<file path="src/rtl/serial_link_pkg.sv">
// rtl/serial_link_pkg.sv - shared lane state encoding and default link constants
package serial_link_pkg;

  typedef enum logic [1:0] {
    HUNT   = 2'd0,
    CHECK  = 2'd1,
    LOCKED = 2'd2
  } lane_state_t;

  localparam logic [7:0] DEF_COMMA      = 8'hBC;
  localparam int         DEF_LOCK_COUNT = 4;
  localparam int         DEF_LOSS_COUNT = 3;

endpackage

</file>
<file path="src/rtl/serial_parallel_lane.sv">
// rtl/serial_parallel_lane.sv - one-lane deserialiser with comma hunt, lock check and loss detection
module serial_parallel_lane
  import serial_link_pkg::*;
#(
  parameter int               WIDTH      = 8,
  parameter logic [WIDTH-1:0] COMMA      = WIDTH'(DEF_COMMA),
  parameter int               LOCK_COUNT = DEF_LOCK_COUNT,
  parameter int               LOSS_COUNT = DEF_LOSS_COUNT
) (
  input  logic             clk,
  input  logic             reset,
  input  logic             data_in,
  input  logic             resync,
  output logic [WIDTH-1:0] data,
  output logic             valid,
  output logic             active
);

  localparam int BW  = $clog2(WIDTH);
  localparam int LKW = $clog2(LOCK_COUNT + 1) + 1;
  localparam int LSW = $clog2(LOSS_COUNT + 1) + 1;

  localparam logic [BW-1:0]  LAST_BIT = BW'(WIDTH - 1);
  localparam logic [LKW-1:0] LOCK_N   = LKW'(LOCK_COUNT);
  localparam logic [LSW-1:0] LOSS_N   = LSW'(LOSS_COUNT);

  // Only the low WIDTH-1 history bits are ever observed, so the MSB is not kept.
  logic [WIDTH-2:0] sr;
  logic [BW-1:0]    bit_cnt, bit_d;
  logic [LKW-1:0]   lock_cnt, lock_d;
  logic [LSW-1:0]   loss_cnt, loss_d;
  lane_state_t      state, state_d;
  logic [WIDTH-1:0] data_d;
  logic             valid_d;

  logic [WIDTH-1:0] cand;
  logic             boundary;

  assign cand     = {sr, data_in};
  assign boundary = (bit_cnt == LAST_BIT);

  // Register the lane state; the shift register keeps sliding even during resync.
  always_ff @(posedge clk or posedge reset) begin
    if (reset) begin
      sr       <= '0;
      bit_cnt  <= '0;
      lock_cnt <= '0;
      loss_cnt <= '0;
      state    <= HUNT;
      data     <= '0;
      valid    <= 1'b0;
      active   <= 1'b0;
    end else begin
      sr       <= cand[WIDTH-2:0];
      bit_cnt  <= bit_d;
      lock_cnt <= lock_d;
      loss_cnt <= loss_d;
      state    <= state_d;
      data     <= data_d;
      valid    <= valid_d;
      active   <= (state_d == LOCKED);
    end
  end

  // Next-state logic: comma hunt, lock confirmation, data emission and lock loss.
  always_comb begin
    state_d = state;
    bit_d   = boundary ? '0 : bit_cnt + BW'(1);
    lock_d  = lock_cnt;
    loss_d  = loss_cnt;
    data_d  = data;
    valid_d = 1'b0;
    if (resync) begin
      state_d = HUNT;
      bit_d   = '0;
      lock_d  = '0;
      loss_d  = '0;
    end else begin
      case (state)
        HUNT: begin
          if (cand == COMMA) begin
            bit_d   = '0;
            lock_d  = LKW'(1);
            state_d = (LOCK_COUNT == 1) ? LOCKED : CHECK;
          end
        end
        CHECK: begin
          if (boundary) begin
            if (cand == COMMA) begin
              lock_d = lock_cnt + LKW'(1);
              if (lock_d >= LOCK_N) state_d = LOCKED;
            end else begin
              lock_d  = '0;
              state_d = HUNT;
            end
          end
        end
        LOCKED: begin
          if (boundary) begin
            if (cand != COMMA) begin
              data_d  = cand;
              valid_d = 1'b1;
            end else begin
              loss_d = '0;
            end
          end else if (cand == COMMA) begin
            if (loss_cnt + LSW'(1) >= LOSS_N) begin
              // Lock lost: this comma is taken as a fresh hunt match, so the
              // counter realigns to it and confirmation restarts at one.
              loss_d  = '0;
              bit_d   = '0;
              lock_d  = LKW'(1);
              state_d = CHECK;
            end else begin
              loss_d = loss_cnt + LSW'(1);
            end
          end
        end
        default: state_d = HUNT;
      endcase
    end
  end

endmodule

</file>
<file path="src/rtl/serial_parallel_lanes.sv">
// rtl/serial_parallel_lanes.sv - independent multi-lane serial-to-parallel receiver
module serial_parallel_lanes
  import serial_link_pkg::*;
#(
  parameter int               LANES      = 4,
  parameter int               WIDTH      = 8,
  parameter logic [WIDTH-1:0] COMMA      = WIDTH'(DEF_COMMA),
  parameter int               LOCK_COUNT = DEF_LOCK_COUNT,
  parameter int               LOSS_COUNT = DEF_LOSS_COUNT
) (
  input  logic                   clk,
  input  logic                   reset,
  input  logic [LANES-1:0]       data_serial_in,
  input  logic [LANES-1:0]       resync,
  output logic [LANES*WIDTH-1:0] parallel_data,
  output logic [LANES-1:0]       valid_out,
  output logic [LANES-1:0]       active,
  output logic                   all_active
);

  for (genvar i = 0; i < LANES; i++) begin : g_lane
    serial_parallel_lane #(
      .WIDTH      (WIDTH),
      .COMMA      (COMMA),
      .LOCK_COUNT (LOCK_COUNT),
      .LOSS_COUNT (LOSS_COUNT)
    ) u_lane (
      .clk     (clk),
      .reset   (reset),
      .data_in (data_serial_in[i]),
      .resync  (resync[i]),
      .data    (parallel_data[i*WIDTH +: WIDTH]),
      .valid   (valid_out[i]),
      .active  (active[i])
    );
  end

  assign all_active = &active;

endmodule

</file>
<file path="config.mk">
export PLATFORM = asap7
export DESIGN_NAME = serial_parallel_lanes
export DESIGN_NICKNAME = d
export VERILOG_FILES = /design/src/rtl/serial_link_pkg.sv /design/src/rtl/serial_parallel_lane.sv /design/src/rtl/serial_parallel_lanes.sv
export SDC_FILE = /design/constraint.sdc
export NUM_CORES = 1
export LEC_CHECK = 0
export BUFFER_PORTS_ARGS = -buffer_cell BUFx3_ASAP7_75t_R
export CAP_MARGIN = 20
export CELL_PAD_IN_SITES_DETAIL_PLACEMENT = 1
export CELL_PAD_IN_SITES_GLOBAL_PLACEMENT = 1
export CORE_ASPECT_RATIO = 0.75
export CORE_MARGIN = 1
export CORE_UTILIZATION = 49
export CORNER = WC
export CTS_CLUSTER_DIAMETER = 15
export DETAILED_ROUTE_END_ITERATION = 8
export GPL_TIMING_DRIVEN = 0
export MAX_ROUTING_LAYER = M5
export PLACE_DENSITY_LB_ADDON = 0.1
export SYNTH_ARGS = -nofsm -noshare
export SYNTH_HDL_FRONTEND = slang
export SYNTH_SLANG_ARGS = --single-unit
</file>
<file path="constraint.sdc">
# times in ps, capacitances in fF
create_clock -name clk -period 835 [get_ports clk]
set_input_delay 167 -clock clk [delete_from_list [all_inputs] [get_ports clk]]
set_output_delay 167 -clock clk [all_outputs]
set_load 5 [all_outputs]
</file>
## After elaboration in Yosys (flattened, before gate mapping)

Cells that the tools add are included.

| storage, ports and cells | value |
|---|---|
| output and inout port bits | 41 |
| bits in read-only memories | 0 |
| input bits | 10 |
| register bits | 116 |
| memories | 0 |
| RAM bits | 0 |
| word-level logic and storage cells | 269 |
| bits in latches | 0 |

| operators by class | value |
|---|---|
| $mul | 0 |
| $lt $le $gt $ge | 8 |
| bitwise logic cells | 4 |
| $add $sub $neg | 12 |
| div/mod/pow operators | 0 |
| shifts and indexed selects | 0 |
| equal/unequal tests | 48 |
| mux-type cells | 136 |
| reductions and logical operators | 29 |

Operator list:

| kind | number |
|---|---|
| 3-bit two-way mux | 48 |
| 4-bit two-way mux | 28 |
| 2-bit two-way mux | 32 |
| 3-bit by 2-bit inequality test with 1-bit output (second input constant) | 16 |
| 4-bit one-hot mux with 3 select lines | 4 |
| 8-bit equality test (second input constant) | 4 |
| 8-bit inequality test (second input constant) | 4 |
| 3-bit by 1-bit adder with 3-bit output (second input constant) | 8 |
| 3-bit inequality test (second input constant) | 8 |
| 2-bit one-hot mux with 3 select lines | 4 |
| 3-bit one-hot mux with 2 select lines | 4 |
| 6-bit AND reduction | 4 |
| 4-bit AND reduction | 5 |
| 4-bit by 1-bit adder with 4-bit output (second input constant) | 4 |
| 2-bit equality test (second input constant) | 8 |
| 4-bit by 3-bit >= comparator with 1-bit output (second input constant) | 4 |
| 1-bit two-way mux | 16 |
| 4-bit nonzero test | 4 |
| 3-bit equality test (second input constant) | 4 |
| 3-bit by 2-bit >= comparator with 1-bit output (second input constant) | 4 |
| 3-bit AND reduction | 4 |
| 3-bit nonzero test | 4 |
| 2-bit by 1-bit equality test with 1-bit output (second input constant) | 4 |
| 2-bit logical NOT | 4 |
| other kinds (2) | 8 |

## Longest topological paths before layout

Gate-level depths: netlist of run 1.

| logic depth | value |
|---|---|
| depth in word-level cells | 8 |
| depth in mapped cells | 8 |
| mapped depth without buffers | 7 |

## By module

A second synthesis of run 1 with hierarchy kept.

| second synthesis, totals | value |
|---|---|
| cells, all modules | 535 |
| area, all modules | 80.088 µm² |

By module, submodules not included:

| module | instances | seq. area each (µm²) | area each (µm²) | cells each |
|---|---|---|---|---|
| serial_parallel_lane (g_lane[2].u_lane ...) | 2 | 10.235 | 20.120 | 135 |
| serial_parallel_lane (g_lane[1].u_lane) | 1 | 10.235 | 20.062 | 134 |
| serial_parallel_lane (g_lane[0].u_lane) | 1 | 10.235 | 19.668 | 130 |
| serial_parallel_lanes | 1 | 0.000 | 0.117 | 1 |

## Worst setup path before layout of run 1

Ideal clock, no wire load.

| timing path | value |
|---|---|
| path kind | input -> register |
| from | in data_serial_in[2] |
| to | reg g_lane[2].u_lane.lock_cnt[3] |
| stages on the path | 6 |
| data arrival time | 498.9 ps |
| path buffers | 0 |
| setup slack | 296.7 ps |
| data required time | 795.6 ps |
| setup time | 39.4 ps |
| cells stage by stage | OR4x1 > OR5x1 > OA21x2 > AO21x2 > OR5x1 > OAI21x1 |

| between the ends | value |
|---|---|
| word-level cells in the longest chain between the ends | 5 |
| elaborated cells on any way between the ends | 8 |
| classes of those cells | 3 x eq/ne; 4 x mux; 1 x reduce/logical |

RTL lines:

| what | line | source |
|---|---|---|
| from (decl) | serial_parallel_lanes.sv:13 | `input logic [LANES-1:0] data_serial_in,` |
| 8-bit equality test (*) | serial_parallel_lane.sv:81, serial_parallel_lane.sv:89, serial_parallel_lane.sv:106 |  |
| 4-bit two-way mux | serial_parallel_lane.sv:89 | `if (cand == COMMA) begin` |
| 4-bit two-way mux | serial_parallel_lane.sv:88 | `if (boundary) begin` |
| 4-bit one-hot mux with 3 select lines | serial_parallel_lane.sv:79 | `case (state)` |
| 4-bit two-way mux | serial_parallel_lane.sv:73 | `if (resync) begin` |
| to (signal assigned) | serial_parallel_lane.sv:56 | `lock_cnt <= lock_d;` |
| to (decl) | serial_parallel_lane.sv:30 | `logic [LKW-1:0] lock_cnt, lock_d;` |

Mark *: on every way between the ends. The rest lies on a longest branch, timed or not. The select of a mux whose other input is x is not followed.
A chain may end at the register's enable or synchronous reset.

## Worst setup path after layout of run 1

| timing path | value |
|---|---|
| from | reg g_lane[1].u_lane.active |
| to | out active[1] |

RTL lines:

| what | line | source |
|---|---|---|
| from (decl) | serial_parallel_lane.sv:16 | `output logic active` |
| from (signal assigned) | serial_parallel_lane.sv:61 | `active <= (state_d == LOCKED);` |
| to (decl) | serial_parallel_lanes.sv:17 | `output logic [LANES-1:0] active,` |

No word-level cell between the ends.

==> results of run 1 <==
[cell families after synthesis]
family | after synthesis
flops | 108
xor+xnor | 6
compound gates | 107
buf+inv | 115
simple gates | 165
other cells | 1
[layout make-up]
| type | count | area, sq um |
|---|---|---|
| sequential | 108 | 40.9 |
| tie | 108 | 4.72 |
| clock buffer | 10 | 1.12 |
| timing repair buffer | 53 | 5.34 |
| fill | 1084 | 60.5 |
| multi-input combinational | 278 | 27.8 |
| clock inverter | 6 | 1.08 |
| inverter | 98 | 4.40 |
| buffer | 17 | 1.37 |
| tap | 78 | 2.27 |
[metal layers]
layer / part of all wire / up-vias / routed length, um / track usage
M2: 0.42 / 2781 / 568 / 0.198
M3: 0.49 / 226 / 672 / 0.170
M6: 0 / 0 / 0 / -
M1: - / 1866 / - / -
M7: 0 / - / 0 / -
M5: 0.015 / 0 / 21 / 0.0167
M4: 0.074 / 29 / 101 / 0.0258
[cells in the mapped netlist (all sizes together) (2+ instances only)]
library cell	instances	area, sq um
OAI21	13	1.52
AOI21	3	0.350
NOR2	15	1.31
AND3	24	2.10
NAND2	45	3.94
XOR2	5	0.802
AO22	4	0.525
AOI22	2	0.292
BUF	17	1.37
OA21	49	5.00
AND2	18	1.57
OA211	7	0.816
OR4	16	1.65
OAI22	2	0.292
AO21	20	1.76
OR5	5	0.583
AND4	5	0.510
OR2	13	1.14
AO32	2	0.233
AOI211	2	0.350
NOR3	4	0.642
OR3	20	1.76
INV	98	4.36
DFFASRHQN	108	40.9
[worst register-to-register path: cells and delay by family (launching register included)]
kind / cells / stage delay (ps)
simple gates: 4 / 303
flops: 1 / 119
compound gates: 2 / 62
[stage by stage]
stage	util	std cells	instance area, sq um	hold WS, ps
after floorplan	-	609	79.2	80.3
after global placement	0.574	737	85.8	83.8
after detailed placement	0.581	740	86.8	84.0
after CTS	0.595	756	89.0	56.7
after global routing	0.595	756	89.0	52.1
final	0.595	756	89.0	60.2
[flip-flops by register name, indices dropped and copies added, names as in the netlist]
register	cells
g_lane.u_lane.active	4
g_lane.u_lane.lock_cnt	16
g_lane.u_lane.valid	4
g_lane.u_lane.bit_cnt	12
g_lane.u_lane.data	32
g_lane.u_lane.loss_cnt	8
g_lane.u_lane.state	4
g_lane.u_lane.sr	28
[report_power, final]
| group | internal (mW) | switching, mW | total [mW] |
|---|---|---|---|
| Combinational | 0.0101 | 0.0150 | 0.0258 |
| Sequential | 0.0861 | 0.00446 | 0.0908 |
| Clock | 0.0235 | 0.0426 | 0.0661 |
| Total | 0.120 | 0.0620 | 0.183 |
[path summary, 6_finish.rpt]
check | slack [ps] | endpoint | depth (start not counted)
worst min register to register | 76 | g_lane[2].u_lane.sr[1] | 1
worst max-delay path | 308 | active[1] | 3
worst min-delay path | 60 | g_lane[1].u_lane.sr[0] | 1
worst max register to register | 323 | g_lane[2].u_lane.lock_cnt[3] | 6
min in group asynchronous | 70 | g_lane[0].u_lane.loss_cnt[1] | 2
max in group asynchronous | 581 | g_lane[3].u_lane.sr[3] | 5
==> reports/results.ini, run 1 <==
[run_status]
status=finished, final reports clean

[yosys]
synth_comb_area_leader=simple AND/OR/NAND/NOR gates
syn_area_per_cell_sq_um=0.148
yosys.area_share.simple=0.204
synth_ff_type=DFFASRHQNx1
synthAdderAreaFrac=0
yosysWarningCount=1
ys_async_sr_fraction=1.00
ys_ff_latch=108
syn_area_sq_um=74.5
synth_compound_area_frac=0.156
synth_cells=502
synthDistinctLibCells=36
synth_seq_area_share=0.550
synthXorXnorAreaFrac=0.0129

[routing]
vias=4902
wl_per_cell_um=1.80
drt_wl_total_um=1360
initialDrtViolationCount=82
dr.pass1.iters=4
via_per_inst=6.48
drc=0
ant_nets=0

[layout]
synthToLayoutAreaGrowth_pct=19.5
insertedDiodeCount=0
drive_gt1_frac=0.279
layout_common_cells=DFFASRHQNx1, TIEHIx1, INVx1
final_nets=683

[timing]
finalSetupViolCount=0
max_freq_ghz=1.90
tns_ps=0
worst_pin_slew_ps=117
slew_violations=0
min_period_ps=527
rsz0062_at_grt=false
maxSlewHeadroom=0.635
min_period_over_period=0.631
skew_ps=7.79
postLayoutSetupSlackWorst_ps=308
hold_viol=0

[clocking]
ctsRootBufferMaster=BUFx4
ctsResizeCount=0
clkLatencyLatePin_ps=100
cts_tree=built
cts_buffers=9
cts_hold_buf=0
clock_sinks=108
cts.path.max_buffers=2
clk_pin_slew_ps=48
cts_setup_buffers=0
htreeDepth=3

[global_routing]
grt_max_degree=35
grt_pass1_vias=4728
grt.total_usage=0.109
grt_overflow=0
grt_pass1_wl_um=2280

[pwr]
leakagePower_nw=899
power_mw=0.183
ir_drop_v=0.00108
p_per_area_nw_per_um2=2050

[critical_path]
cp.arrival_ps=360
crit_buf_inv=3
start_kind=flip-flop
slowest_delay_ps=131
crit_chain=INVx1 -> BUFx2 -> BUFx3
cp_top_family=flip-flops
path_max_fanout=7
crit_start=g_lane[1].u_lane.active
critPathCaptureType=output pin
crit_slowest_cell=DFFASRHQNx1
rr_startpoint=g_lane[2].u_lane.sr[2]
critical_path_required_ps=668
path_class=flip-flop to output pin

[place]
place_ws_ps=247
gp_congestion=0.586
post-dp-hpwl_um=1030
io_buffers=50

[die]
fp-row-count=39
coreArea_sq_um=150
initial_core_util=0.498
die_area_sq_um=206
fp.dieW_um=16.2
die-height_um=12.7
io_pins=51

[min_path]
hold_path_class=input port to flip-flop
hp-start=data_serial_in[1]

[flow_run]
cap_violations=0

(Power assumes the default switching activity.)
==> run 2, diff against run 1 <==
ABC_AREA = 1   (was not set)
clock period = 540 ps   (was 835 ps; I/O delays follow)
==> run 2 against run 1 <==
  * Non-clock buffer count decreased by 1
  * Utilization down 1.5 points
  * Sequential power rose by 56%
  * Clock skew rose by 1.3 ps
  * Clock power grew 49%
  * Design area is 13% higher
  * First-iteration DRC count rose by 7.3%
  * Worst hold slack worse by 46 ps
  * Area after synthesis increased by 16%
  * Flip-flop and latch count unchanged
  * Register-to-register slack lost 200 ps
  * Critical path type unchanged
==> reports/results.ini, run 2 <==
[layout]
reg_top3=g_lane.u_lane.data x32, g_lane.u_lane.sr x28, g_lane.u_lane.lock_cnt x16  ; unchanged
largest_reg_flops=32  ; unchanged
drive_gt1_frac=0.239  ; was 0.279
top_register=g_lane.u_lane.data  ; unchanged
layout_common_cells=INVx1, DFFASRHQNx1, TIEHIx1  ; was DFFASRHQNx1, TIEHIx1, INVx1
insertedDiodeCount=0  ; unchanged
synthToLayoutAreaGrowth_pct=16.3  ; was 19.5%
final_nets=788  ; was 683
final_util=0.580  ; was 0.595
layout_commonest_cell=INVx1
fillCellCount=1238  ; was 1084

[yosys]
syn_area_per_cell_sq_um=0.143  ; was 0.148 sq um
yosysWarningCount=1  ; unchanged
syn_area_sq_um=86.4  ; was 74.5 sq um
synth_area_leaders=DFFASRHQNx1, NOR2x1, INVx1  ; was DFFASRHQNx1, OA21x2, INVx1
synth_ff_type=DFFASRHQNx1  ; unchanged
yosys.area.top_type=DFFASRHQNx1  ; unchanged
synth_cells=605  ; was 502
synthTopCellsByCount=INVx1, DFFASRHQNx1, NOR2x1  ; was DFFASRHQNx1, INVx1, OA21x2
synth_seq_area_share=0.474  ; was 0.550
synth.most_common_cell=INVx1  ; was DFFASRHQNx1
ys_async_sr_fraction=1.00  ; unchanged
yosys.area.top_type_share=0.474  ; was 0.550
synthDistinctLibCells=32  ; was 36
ys_ff_latch=108  ; unchanged

[pwr]
p_clk_frac=0.360  ; was 0.362
leakagePower_nw=1060  ; was 899 nW
pwr-share-comb=0.122  ; was 0.141
p_int_mw=0.181  ; was 0.120 mW
seq_power_share=0.518  ; was 0.497
ir_drop_v=0.00171  ; was 0.00108 V
p_per_area_nw_per_um2=2730  ; was 2050 nW/um^2
power.switching_mw=0.0925  ; was 0.0620 mW
switching_share=0.338  ; was 0.340

[place]
io_buffers=49  ; was 50
place_ws_ps=109  ; was 247 ps
gp_congestion=0.595  ; was 0.586
post-dp-hpwl_um=1160  ; was 1030 um

[clocking]
clk_pin_slew_ps=48  ; about the same
cts.path.max_buffers=2  ; unchanged
clock_sinks=108  ; unchanged
cts_tree=built  ; unchanged
cts_buffers=9  ; unchanged
ctsRootBufferMaster=BUFx4  ; unchanged
ctsResizeCount=0  ; unchanged
htreeDepth=3  ; unchanged
clkLatencyLatePin_ps=101  ; was 100 ps

[global_routing]
grt_pass1_wl_um=2510  ; was 2280 um
grt_max_degree=42  ; was 35
grt_pass1_vias=5323  ; was 4728
grt.total_usage=0.106  ; was 0.109
grt_overflow=0  ; unchanged

[critical_path]
critical_path_required_ps=432  ; was 668 ps
start_kind=flip-flop  ; unchanged
path_class=flip-flop to output pin  ; unchanged
critPathCaptureType=output pin  ; unchanged
cp.arrival_ps=361  ; was 360 ps
path_max_fanout=4  ; was 7

[routing]
drt_wl_total_um=1490  ; was 1360 um
dr.pass1.iters=3  ; was 4
initialDrtViolationCount=88  ; was 82
ant_nets=0  ; unchanged
vias=5284  ; was 4902
wl_per_cell_um=1.72  ; was 1.80 um
via_per_inst=6.09  ; was 6.48
drc=0  ; unchanged

[flow_run]
cap_violations=0  ; unchanged

[die]
fp-row-count=42  ; was 39
io_pins=51  ; unchanged
initial_core_util=0.499  ; was 0.498
fp.dieW_um=17.3  ; was 16.2 um
die-height_um=13.5  ; was 12.7 um
coreArea_sq_um=173  ; was 150 sq um
die_area_sq_um=234  ; was 206 sq um

[timing]
maxSlewHeadroom=0.556  ; was 0.635
rsz0062_at_grt=false  ; unchanged
worst_pin_slew_ps=142  ; was 117 ps
min_period_over_period=0.868
finalSetupViolCount=0  ; unchanged
holdWs_ps=14.1  ; was 60.2 ps
skew_ps=9.08  ; was 7.79 ps
tns_ps=0  ; unchanged
min_period_ps=469
hold_viol=0  ; unchanged
postLayoutSetupSlackWorst_ps=71.4  ; was 308 ps
max_freq_ghz=2.13
slew_violations=0  ; unchanged

[min_path]
hold_path_class=input port to flip-flop  ; unchanged

[run_status]
status=finished, final reports clean  ; unchanged

## run 2: cell count changes after synthesis, moves of 16 or more
cell	before	now
AND3x1	24	7
INVx1	94	115
NAND2x2	0	16
NAND3x1	0	19
NOR2x1	15	77
OA21x2	49	8
OAI21x1	13	40
## run 2: what timing repair did
item	in CTS	in global routing
setup buffers	0	0
hold endpoints to repair	1	3
hold buffers	1	3
## run 2: layer usage
metal  global-route usage  routed length [um]
M5                 0.0182                  31
M7                      -                   0
M6                      -                   0
M2                  0.183                 613
M4                 0.0238                  67
M3                  0.173                 777
## run 2: worst paths after layout
kind / from / endpoint / slack (ps) / cells past startpoint
worst max-delay path: g_lane[0].u_lane.active / all_active / 71 / 3
worst min-delay path: resync[2] / g_lane[2].u_lane.state[0] / 14 / 2
worst max register to register: g_lane[2].u_lane.bit_cnt[0] / g_lane[2].u_lane.lock_cnt[3] / 126 / 8
worst min register to register: g_lane[0].u_lane.sr[2] / g_lane[0].u_lane.sr[3] / 80 / 1
max in group asynchronous: reset / g_lane[1].u_lane.data[4] / 348 / 4
min in group asynchronous: reset / g_lane[3].u_lane.valid / 24 / 2
## run 2: logic make-up after synthesis
family	count (synthesis)	share of synthesized area
other	1	0.000506
AOI/OAI and AO/OA	114	0.147
xor gates and xnor gates	10	0.0186
DFF	108	0.474
buffers and inverters	150	0.0950
and+or+nand+nor	222	0.265
## run 2: power groups by stage
stage / sequential [mW] / clock [mW] / combinational (mW)
5_1_grt: 0.143 / 0.106 / 0.0358
4_1_cts: 0.142 / 0.101 / 0.0332
6_report: 0.142 / 0.0987 / 0.0335
2_1_floorplan: 0.146 / 0 / 0.0271
3_5_place_dp: 0.146 / 0 / 0.0330
3_3_place_gp: 0.147 / 0 / 0.0311
## run 2: cell type report
type                            instances  area [sq um]  share of cell area
Buffer                                 14          1.78              0.0177
Sequential cell                       108          40.9               0.407
Clock inverter                          6         0.583             0.00580
Clock buffer                           10          1.09              0.0109
Inverter                              136          6.49              0.0646
Timing Repair Buffer                   55          5.22              0.0519
Tie cell                              108          4.72              0.0470
Tap cell                               84          2.45              0.0244
Multi-Input combinational cell        346          37.2               0.370
## run 2: critical path, cell delays in order, from the launching register on
cell and delay [ps]:
DFFASRHQNx1 130, INVx2 42, AND4x1 52, BUFx3 37
## run 2: through the flow
stage	cells	total power [mW]	instance area, sq um
finish	867	0.274	100
global route	867	0.284	100
CTS	864	0.276	100
detailed placement	847	0.179	98.5
global placement	845	0.178	97.8
floorplan	712	0.173	91.1
